==> src/rtl/booth_mul_seq.sv <==
// Sequential radix-2 Booth multiplier: one Booth step per clock, WIDTH+1 steps per product.
// Operands are widened by one bit so the same signed datapath also handles unsigned mode.
module booth_mul_seq #(
  parameter int WIDTH = 8
) (
  input  logic                 clk,
  input  logic                 rst,
  input  logic                 start,
  input  logic                 is_signed,
  input  logic [WIDTH-1:0]     multiplicand,
  input  logic [WIDTH-1:0]     multiplier,
  output logic [2*WIDTH-1:0]   product,
  output logic                 busy,
  output logic                 done
);

  localparam int E  = WIDTH + 1;
  localparam int CW = $clog2(E);
  localparam logic [CW-1:0] LAST = CW'(E - 1);

  typedef enum logic [1:0] {IDLE, RUN, DONE} state_t;

  state_t         state, state_nxt;
  logic [E-1:0]   acc, q, m;
  logic           qm1;
  logic [CW-1:0]  cnt;
  logic           accept;
  logic [E-1:0]   m_ext, q_ext;
  logic [E-1:0]   sum, acc_sh, q_sh;

  assign m_ext = is_signed ? {multiplicand[WIDTH-1], multiplicand} : {1'b0, multiplicand};
  assign q_ext = is_signed ? {multiplier[WIDTH-1], multiplier} : {1'b0, multiplier};

  always_ff @(posedge clk) begin
    if (rst) state <= IDLE;
    else     state <= state_nxt;
  end

  // A new operation may be accepted from DONE as well as IDLE, giving back-to-back issue.
  always_comb begin
    state_nxt = state;
    busy      = 1'b0;
    done      = 1'b0;
    accept    = 1'b0;
    case (state)
      IDLE: begin
        if (start) begin
          accept    = 1'b1;
          state_nxt = RUN;
        end
      end
      RUN: begin
        busy = 1'b1;
        if (cnt == LAST) state_nxt = DONE;
      end
      DONE: begin
        done = 1'b1;
        if (start) begin
          accept    = 1'b1;
          state_nxt = RUN;
        end else begin
          state_nxt = IDLE;
        end
      end
      default: state_nxt = IDLE;
    endcase
  end

  always_comb begin
    sum = acc;
    case ({q[0], qm1})
      2'b01:   sum = acc + m;
      2'b10:   sum = acc - m;
      default: sum = acc;
    endcase
    acc_sh = {sum[E-1], sum[E-1:1]};
    q_sh   = {sum[0], q[E-1:1]};
  end

  // The top two bits of the shifted accumulator are pure sign copies and never reach product.
  always_ff @(posedge clk) begin
    if (rst) begin
      acc     <= '0;
      q       <= '0;
      qm1     <= 1'b0;
      m       <= '0;
      cnt     <= '0;
      product <= '0;
    end else if (accept) begin
      acc <= '0;
      q   <= q_ext;
      qm1 <= 1'b0;
      m   <= m_ext;
      cnt <= '0;
    end else if (state == RUN) begin
      acc <= acc_sh;
      q   <= q_sh;
      qm1 <= q[0];
      cnt <= cnt + CW'(1);
      if (cnt == LAST) product <= {acc_sh[E-3:0], q_sh};
    end
  end

endmodule

==> config.mk <==
export PLATFORM = asap7
export DESIGN_NAME = booth_mul_seq
export DESIGN_NICKNAME = d
export VERILOG_FILES = /design/src/rtl/booth_mul_seq.sv
export SDC_FILE = /design/constraint.sdc
export NUM_CORES = 1
export LEC_CHECK = 0
export ABC_AREA = 1
export ABC_CLOCK_PERIOD_IN_PS = 363
export BUFFER_PORTS_ARGS = -buffer_cell BUFx2_ASAP7_75t_R
export CAP_MARGIN = 40
export CORE_ASPECT_RATIO = 1.75
export CORE_MARGIN = 0.5
export CORE_UTILIZATION = 53
export CORNER = TC
export CTS_CLUSTER_SIZE = 25
export DETAILED_ROUTE_END_ITERATION = 12
export GPL_ROUTABILITY_DRIVEN = 0
export PLACE_DENSITY = 0.78
export SETUP_SLACK_MARGIN = 40.0
export SLEW_MARGIN = 10
export SYNTH_ARGS = -nofsm -noshare
export SYNTH_HDL_FRONTEND = slang
export SYNTH_SLANG_ARGS = --single-unit
==> constraint.sdc <==
# times in ps, capacitances in fF
create_clock -name clk -period 363 [get_ports clk]
set_input_delay 18.15 -clock clk [delete_from_list [all_inputs] [get_ports clk]]
set_output_delay 18.15 -clock clk [all_outputs]
set_load 5 [all_outputs]
==> flow_metrics.env, run 1 <==
export IMPL_drt_iter0_markers=91
export IMPL_fillers=405
export IMPL_setup_violations=0
export IMPL_cts_htree_levels=2
export IMPL_synth_seq_cells=49
export IMPL_hp_class="in -> reg"
export IMPL_tightest_slew_ps=188
export IMPL_synthFlopType="DFFHQNx1"
export IMPL_crit_fanout=2
export IMPL_hold_viol_final=0
export IMPL_cts_tree="done"
export IMPL_min_period_ps=343
export IMPL_synth_net_count=365
export IMPL_slew_violations=0
export IMPL_maxCapViolCount=0
export IMPL_core_um2=77.1
export IMPL_fmax_mhz=2920
export IMPL_rows=43
export IMPL_start_kind="register"
export IMPL_place_ws_ps=-1.44
export IMPL_dpl_instance_area_um2=46.7
export IMPL_fin_area_um2=51.3
export IMPL_wl_per_cell_um=1.61
export IMPL_io_pins=38
export IMPL_max_vdd_ir_drop_uv=2960
export IMPL_arrival_ps=390
export IMPL_synth_area_top_cells="DFFHQNx1 34%, AOI21x1 9.3%, OA21x2 8.8%, INVx1 6.4%, AO21x1 6.1%"
export IMPL_ff2ff_setup_slack_ps=20
export IMPL_vias_per_cell=6.18
export IMPL_ys_top_cells_by_count="61 x INVx1, 49 x DFFHQNx1, 36 x OA21x2"
export IMPL_clock_latency_ps=60
export IMPL_yosysWarnings=1
export IMPL_drive_gt1_frac=0.388
export IMPL_min_delay_start="multiplicand[1]"
export IMPL_die_area_um2=97.8
export IMPL_skew_ps=4.52
export IMPL_cp_required_ps=410
export IMPL_area_growth_pct=23.6
export IMPL_seq_area_frac_synth=0.344
export IMPL_fin_nets=441
export IMPL_synth_cells=343
export IMPL_die_w_um=7.69
export IMPL_fin_util=0.666
export IMPL_grt_first_pass_wirelength_mm=1.34
export IMPL_yosysTopAreaCellShare=0.344
export IMPL_hold_path_depth=3
export IMPL_synth_area_um2=41.5
export IMPL_design_power_total_mw=0.480
export IMPL_crit_path_end_kind="register"
export IMPL_synth_most_common_cell="INVx1"
export IMPL_port_buffers=37
export IMPL_yosys_area_top_type="DFFHQNx1"
export IMPL_wirelength_um=813
export IMPL_gr_usage_all_layers=0.109
export IMPL_r2r_end="product[13]"
export IMPL_clock_sinks=49
export IMPL_r2r_start="q[0]"
export IMPL_avgSynthCellArea_um2=0.121
export IMPL_path_class="reg -> reg"
export IMPL_setup_slack_ps=20.4
export IMPL_start_util=0.539
export IMPL_num_antenna_cells=0
export IMPL_die_h_um=12.7
export IMPL_hpwl_um=615
export IMPL_drtAntennaViolNets=0
export IMPL_grt_overflow=0
export IMPL_clockBufferDepth=2
export IMPL_post_route_period_util=0.944
export IMPL_powerDensity_mw_per_mm2=9350
export IMPL_status="complete, no violations"
export IMPL_p_leak_nw=46.7
export IMPL_clockRootBuffer="BUFx4"
export IMPL_clk_pin_slew_ps=30
export IMPL_grt_max_degree=28
export IMPL_rsz0062_at_grt="yes"
export IMPL_min_to="m[1]"
export IMPL_first_pass_iters=3
export IMPL_cts_buffers=5
export IMPL_reg2regPathDepth=11
export IMPL_async_reset_ff_frac=0
export IMPL_vias=3128
export IMPL_grt_pass1_vias=3069
export IMPL_drc=0
export IMPL_slew_headroom=0.414
export IMPL_yosysUniqueCellTypes=30
metrics by stage:
| step | instances | hold slack [ps] | TNS [ps] |
|---|---|---|---|
| floorplan | 343 | 24.8 | -97.8 |
| global placement | 465 | 43.9 | 0 |
| detailed placement | 465 | 44.0 | -1.49 |
| CTS | 497 | 4.06 | 0 |
| global route | 506 | 2.56 | 0 |
| finish | 506 | 5.13 | 0 |
area by class of cell:
type	instances	area [um2]	share of cell area
Multi-Input combinational cell	218	23.5	0.457
Tap cell	86	2.51	0.0488
Clock buffer	8	1.82	0.0355
Inverter	64	2.89	0.0562
Timing Repair Buffer	81	6.36	0.124
Sequential cell	49	14.3	0.278
how the worst max path moves through the flow:
| stage | startpoint | to | depth (start not counted) | slack, ps |
|---|---|---|---|---|
| final | q[0] | product[13] | 11 | 20 |
| after floorplan | q[0] | acc[4] | 11 | -29 |
| after detailed placement | q[0] | product[13] | 11 | -1 |
| after global routing | q[0] | acc[5] | 13 | 10 |
| after global placement | q[0] | product[13] | 11 | 7 |
| after CTS | q[0] | product[13] | 11 | 14 |
cells by family (layout without fill, tap and decap cells):
kind of cell / Yosys count / count (layout) / synth area share
fa+ha+maj: 3 / 3 / 0.0130
simple gates: 79 / 79 / 0.188
buf+inv: 76 / 153 / 0.0923
compound gates: 125 / 125 / 0.319
xor+xnor: 11 / 11 / 0.0435
flops: 49 / 49 / 0.344
layout by cell type, fill, tap and decap left out:
cell type  count
INVx1         60
BUFx2         58
DFFHQNx1      49
OA21x2        36
AOI21x1       33
AO21x1        29
NAND2x1       25
BUFx3         21
NOR2x1        16
OAI21x1       13
AND2x2        13
AND3x1         9
AO32x1         8
XOR2x2         6
NOR2x2         5
NAND3x1        5
BUFx4          5
OA211x2        4
INVx2          3
XOR2x1         3
BUFx24         3
NAND2x2        2
XNOR2x2        2
NOR3x1         2
FAx1           2
BUFx6f         2
INVx4          1
MAJx2          1
AOI22x1        1
AND5x1         1
OA22x2         1
OR3x1          1
sequential cells by signal, indices dropped and copies added, names as in the netlist:
signal,count
acc,8
cnt,4
m,9
product,16
q,9
qm1,1
state,2
critical path, cell delays in order (launching register included):
cell and delay, ps:
DFFHQNx1 69, INVx4 13, NAND2x2 14, NAND2x1 12, XOR2x2 35, FAx1 26
FAx1 42, NOR3x1 27, AOI21x1 22, XOR2x2 29, OA21x2 27, AOI21x1 14
power by group:
| group | leakage (nW) | switching (mW) | internal, mW |
|---|---|---|---|
| Clock | 2.75 | 0.0562 | 0.107 |
| Sequential | 10.9 | 0.00643 | 0.168 |
| Combinational | 33.1 | 0.0774 | 0.0650 |
routing by layer:
layer	routed length [um]	GRT usage	up-vias
M6	0	0	0
M2	253	0.192	1704
M5	27	0.0393	0
M3	495	0.266	129
M7	0	0	-
M1	-	-	1262
M4	37	0.0178	33
what timing repair did:
| action | in CTS | in global routing |
|---|---|---|
| setup buffers | 3 | 9 |
| gates resized for setup | 1 | 4 |
| pin swaps | 8 | 8 |
| setup endpoints to repair | 13 | 13 |
| cloned | 0 | 0 |
| hold buffers | 21 | 0 |
| hold endpoints to repair | 18 | 0 |
(Power assumes the default switching activity.)
==> run 2, diff against run 1 <==
--- a/config.mk
+++ b/config.mk
@@ -9,14 +9,16 @@
 export ABC_CLOCK_PERIOD_IN_PS = 363
 export BUFFER_PORTS_ARGS = -buffer_cell BUFx2_ASAP7_75t_R
 export CAP_MARGIN = 40
+export CELL_PAD_IN_SITES_DETAIL_PLACEMENT = 1
+export CELL_PAD_IN_SITES_GLOBAL_PLACEMENT = 1
 export CORE_ASPECT_RATIO = 1.75
 export CORE_MARGIN = 0.5
-export CORE_UTILIZATION = 53
+export CORE_UTILIZATION = 41
 export CORNER = TC
 export CTS_CLUSTER_SIZE = 25
 export DETAILED_ROUTE_END_ITERATION = 12
 export GPL_ROUTABILITY_DRIVEN = 0
-export PLACE_DENSITY = 0.78
+export PLACE_DENSITY_LB_ADDON = 0.1
 export SETUP_SLACK_MARGIN = 40.0
 export SLEW_MARGIN = 10
 export SYNTH_ARGS = -nofsm -noshare
==> flow_metrics.env, run 2 (same netlist as run 1, synthesis figures left out) <==
export IMPL_status="complete, no violations"
export IMPL_start_kind="register"
export IMPL_reg2regPathDepth=11
export IMPL_cts_htree_levels=2
export IMPL_final_cell_mix="61 x INVx1, 58 x BUFx2, 49 x DFFHQNx1"
export IMPL_max_vdd_ir_drop_uv=2430
export IMPL_clockRootBuffer="BUFx4"
export IMPL_die_area_um2=123
export IMPL_cts_tree="done"
export IMPL_vias_per_cell=5.80
export IMPL_fmax_mhz=2920
export IMPL_cts_buffers=5
export IMPL_grt_first_pass_wirelength_mm=1.44
export IMPL_wirelength_um=874
export IMPL_clock_sinks=49
export IMPL_hold_viol_final=0
export IMPL_p_leak_nw=45.1
export IMPL_die_w_um=8.61
export IMPL_place_ws_ps=0.389
export IMPL_skew_ps=3.65
export IMPL_path_class="reg -> reg"
export IMPL_slew_violations=0
export IMPL_cp_required_ps=409
export IMPL_design_power_total_mw=0.400
export IMPL_clock_latency_ps=59
export IMPL_largest_register_ffs=16
export IMPL_first_pass_iters=2
export IMPL_gr_usage_all_layers=0.0917
export IMPL_fin_nets=445
export IMPL_crit_path_end_kind="register"
export IMPL_rows=49
export IMPL_ff2ff_setup_slack_ps=21
export IMPL_slew_headroom=0.417
export IMPL_powerDensity_mw_per_mm2=7880
export IMPL_min_period_ps=342
export IMPL_tightest_slew_ps=186
export IMPL_core_um2=100
export IMPL_num_antenna_cells=0
export IMPL_fin_area_um2=50.8
export IMPL_multiInputGateArea_um2=23.4
export IMPL_io_pins=38
export IMPL_r2r_start="q[0]"
export IMPL_grt_overflow=0
export IMPL_largestRegisters="product x16, m x9, q x9"
export IMPL_wl_per_cell_um=1.68
export IMPL_register_area_um2=14.3
export IMPL_layout_commonest_cell="INVx1"
export IMPL_area_growth_pct=22.3
export IMPL_clockBufferDepth=2
export IMPL_drive_gt1_frac=0.388
export IMPL_drtAntennaViolNets=0
export IMPL_setup_violations=0
export IMPL_maxCapViolCount=0
export IMPL_grt_pass1_vias=3156
export IMPL_endpoint="product[13]"
export IMPL_cp_startpoint="q[0]"
export IMPL_post_route_period_util=0.943
export IMPL_arrival_ps=388
export IMPL_drc=0
export IMPL_die_h_um=14.3
export IMPL_regMostFlops="product"
export IMPL_start_util=0.415
export IMPL_crit_fanout=3
export IMPL_grt_max_degree=28
export IMPL_dpl_instance_area_um2=47.5
export IMPL_setup_slack_ps=20.7
export IMPL_drt_iter0_markers=51
export IMPL_rsz0062_at_grt="yes"
export IMPL_vias=3022
export IMPL_port_buffers=37
export IMPL_r2r_end="product[13]"
export IMPL_hpwl_um=692
export IMPL_fillers=751
export IMPL_clk_pin_slew_ps=28
export IMPL_hp_class="in -> reg"
[run 2: cell count changes in the layout (fill, tap and decap cells not counted)]
cell    previous run  this run
INVx5              0         1
INVx2              3         2
BUFx24             3         0
NOR2x1            16        17
NOR2x2             5         4
BUFx3             21        27
INVx1             60        61
BUFx6f             2         1
[run 2: layout make-up]
class / count / share of cell area
sequential: 49 / 0.281
tap: 98 / 0.0563
clock buffer: 6 / 0.0115
clock inverter: 1 / 0.00201
timing repair buffer: 85 / 0.131
multi-input combinational: 218 / 0.461
inverter: 64 / 0.0566
[run 2: power breakdown]
part | switching [mW] | internal, mW
combinational | 0.0776 | 0.0665
sequential | 0.00563 | 0.168
clock | 0.0530 | 0.0297
total | 0.136 | 0.264
[run 2: timing repair]
action	4_1_cts	5_1_grt
hold endpoints to repair	11	0
setup endpoints to repair	11	13
cloned	0	0
hold buffers	20	0
resized for setup	0	1
setup buffers	4	8
pin swaps	10	10
[run 2: worst min path at each step]
stage                     from  endpoint  slack (ps)  cells after the start
2_1_floorplan        is_signed      m[8]          25                      1
3_3_place_gp         is_signed      m[8]          44                      2
3_5_place_dp         is_signed      m[8]          45                      2
4_1_cts        multiplicand[1]      m[1]           5                      3
5_1_grt        multiplicand[1]      m[1]           4                      3
6_report       multiplicand[1]      m[1]           5                      3
[run 2: routing by layer]
metal  vias up  global-route usage  wire (um)
M1        1271                   -          -
M2        1650               0.165        296
M3          73               0.232        540
M4          28              0.0145         19
M5           0              0.0225         17
M6           0                   0          0
M7           -                   0          0
[run 2: through the flow]
step | hold WS, ps | std cells | util | setup TNS [ps]
finish | 5.44 | 521 | 0.508 | 0
floorplan | 24.8 | 343 | - | -97.8
global route | 4.46 | 521 | 0.508 | 0
detailed placement | 44.6 | 482 | 0.475 | 0
global placement | 44.3 | 482 | 0.475 | 0
CTS | 4.76 | 513 | 0.500 | 0
[run 2: critical path: stages, from the launching register on]
cell and delay [ps]:
DFFHQNx1 68, INVx4 13, NAND2x2 14, NAND2x1 12, XOR2x2 35, FAx1 26, FAx1 43, NOR3x1 27
AOI21x1 21, XOR2x2 29, OA21x2 27, AOI21x1 13
==> run 3, diff against run 2 <==
--- a/config.mk
+++ b/config.mk
@@ -17,7 +17,7 @@
 export CORNER = TC
 export CTS_CLUSTER_SIZE = 25
 export DETAILED_ROUTE_END_ITERATION = 12
-export GPL_ROUTABILITY_DRIVEN = 0
+export GPL_TIMING_DRIVEN = 0
 export PLACE_DENSITY_LB_ADDON = 0.1
 export SETUP_SLACK_MARGIN = 40.0
 export SLEW_MARGIN = 10
==> flow_metrics.env, run 3 (same netlist as run 1, synthesis figures left out) <==
export IMPL_fillers=755
export IMPL_slowest_stage="DFFHQNx2"
export IMPL_clockRootBuffer="BUFx4"
export IMPL_cp_required_ps=409
export IMPL_vias_per_cell=5.87
export IMPL_vias=3037
export IMPL_crit_fanout=2
export IMPL_cts_tree="done"
export IMPL_crit_path_end_kind="register"
export IMPL_status="complete, no violations"
export IMPL_skew_ps=4.44
export IMPL_layout_cells_non_filler=517
export IMPL_wl_m4_um=22
export IMPL_wl_m3_um=545
export IMPL_arrival_ps=397
export IMPL_grt_pass1_vias=3166
export IMPL_hold_ws_ps=2.31
export IMPL_grt_first_pass_wirelength_mm=1.44
export IMPL_layout_commonest_cell="BUFx2"
export IMPL_core_um2=100
export IMPL_slew_violations=0
export IMPL_die_w_um=8.61
export IMPL_worstPathCellList="INVx4 -> NAND2x2 -> NAND2x1 -> XOR2x2 -> FAx1 -> BUFx3 -> NOR2x1 -> AOI21x1 -> AOI21x1 -> OAI21x1 -> XOR2x1 -> AOI21x1 -> AOI21x1"
export IMPL_start_util=0.415
export IMPL_start_kind="register"
export IMPL_p_leak_nw=44.7
export IMPL_slowest_delay_ps=71
export IMPL_wirelength_um=883
export IMPL_powerDensity_mw_per_mm2=8100
export IMPL_die_area_um2=123
export IMPL_largest_register_ffs=16
export IMPL_clk_pin_slew_ps=30
export IMPL_crit_top_cell="AOI21x1"
export IMPL_gr_usage_all_layers=0.0920
export IMPL_hpwl_um=707
export IMPL_fin_nets=440
export IMPL_io_pins=38
export IMPL_clock_latency_ps=60
export IMPL_post_route_period_util=0.967
export IMPL_drc=0
export IMPL_max_vdd_ir_drop_uv=2650
export IMPL_drtAntennaViolNets=0
export IMPL_drt_iter0_markers=22
export IMPL_min_period_ps=351
export IMPL_rows=49
export IMPL_rsz0062_at_grt="yes"
export IMPL_hp_class="in -> reg"
export IMPL_gp_congestion=0.537
export IMPL_critical_path_top_delay_family="compound AO/OA/AOI/OAI gates"
export IMPL_regMostFlops="product"
export IMPL_area_growth_pct=22.4
export IMPL_die_h_um=14.3
export IMPL_dpl_cell_count=478
export IMPL_maxCapViolCount=0
export IMPL_hold_viol_final=0
export IMPL_num_antenna_cells=0
export IMPL_ff2ff_setup_slack_ps=12
export IMPL_setup_violations=0
export IMPL_grt_overflow=0
export IMPL_port_buffers=37
export IMPL_wl_per_cell_um=1.71
export IMPL_clock_sinks=49
export IMPL_largestRegisters="product x16, m x9, q x9"
export IMPL_drt_m2_wl_um=292
export IMPL_cts_buffers=5
export IMPL_worst_path_buf_inv=2
export IMPL_clockBufferDepth=2
export IMPL_cts_htree_levels=2
export IMPL_drive_gt1_frac=0.387
export IMPL_final_cell_mix="65 x BUFx2, 61 x INVx1, 47 x DFFHQNx1"
export IMPL_fmax_mhz=2850
export IMPL_grt_max_degree=17
export IMPL_slew_headroom=0.740
export IMPL_path_class="reg -> reg"
export IMPL_tightest_slew_ps=83.1
export IMPL_first_pass_iters=3
run 3: layout make-up:
cell class / count / area (um2) / share of cell area
Buffer: 12 / 0.977 / 0.0192
Clock buffer: 6 / 0.714 / 0.0141
Clock inverter: 2 / 0.394 / 0.00775
Inverter: 64 / 2.87 / 0.0565
Multi-Input combinational cell: 218 / 23.4 / 0.461
Sequential cell: 49 / 14.3 / 0.282
Tap cell: 98 / 2.86 / 0.0562
Timing Repair Buffer: 68 / 5.28 / 0.104
run 3: worst reg2reg max path: cells and delay by family (launching register included):
| kind | cells | stage delay, ps |
|---|---|---|
| AO/OA/AOI/OAI | 5 | 90 |
| flip-flops | 1 | 71 |
| XOR/XNOR | 2 | 59 |
| buffers and inverters | 2 | 44 |
| AND/OR/NAND/NOR | 3 | 38 |
| adder cells (fa/ha/maj) | 1 | 36 |
run 3: what timing repair did:
| item | 4_1_cts | 5_1_grt |
|---|---|---|
| gates resized for setup | 2 | 2 |
| hold buffers | 19 | 0 |
| gates cloned | 0 | 0 |
| pin swaps | 11 | 10 |
| setup endpoints to repair | 15 | 19 |
| setup buffers | 9 | 3 |
| hold endpoints to repair | 11 | 0 |
run 3: metal layers:
layer / vias up / GRT usage / part of all wire
M5: 0 / 0.0255 / 0.026
M2: 1664 / 0.158 / 0.33
M7: - / 0 / 0
M6: 0 / 0 / 0
M1: 1260 / - / -
M4: 28 / 0.0132 / 0.025
M3: 85 / 0.237 / 0.62
run 3: through the flow:
stage	instance area [um2]	setup TNS (ps)	utilization	power, mW	worst slack (ps)
4_1_cts	50.5	-16.5	0.505	0.411	-5.34
2_1_floorplan	41.5	-97.8	-	0.293	-28.9
3_3_place_gp	47.1	-388	0.471	0.309	-58.1
6_report	50.8	0	0.508	0.412	12.1
3_5_place_dp	47.1	-409	0.471	0.311	-60.4
5_1_grt	50.8	-15.7	0.508	0.423	-3.28
run 3: where the power goes:
part	internal, mW	switching (mW)
Combinational	0.0629	0.0766
Sequential	0.168	0.00660
Clock	0.0399	0.0576
Total	0.271	0.141
run 3: path summary, 6_finish.rpt:
path | start | end | cells after the start
worst max-delay path | q[0] | acc[5] | 13
worst min-delay path | multiplicand[1] | m[1] | 3
worst max register to register | q[0] | acc[5] | 13
worst min register to register | product[7] | product[7] | 1
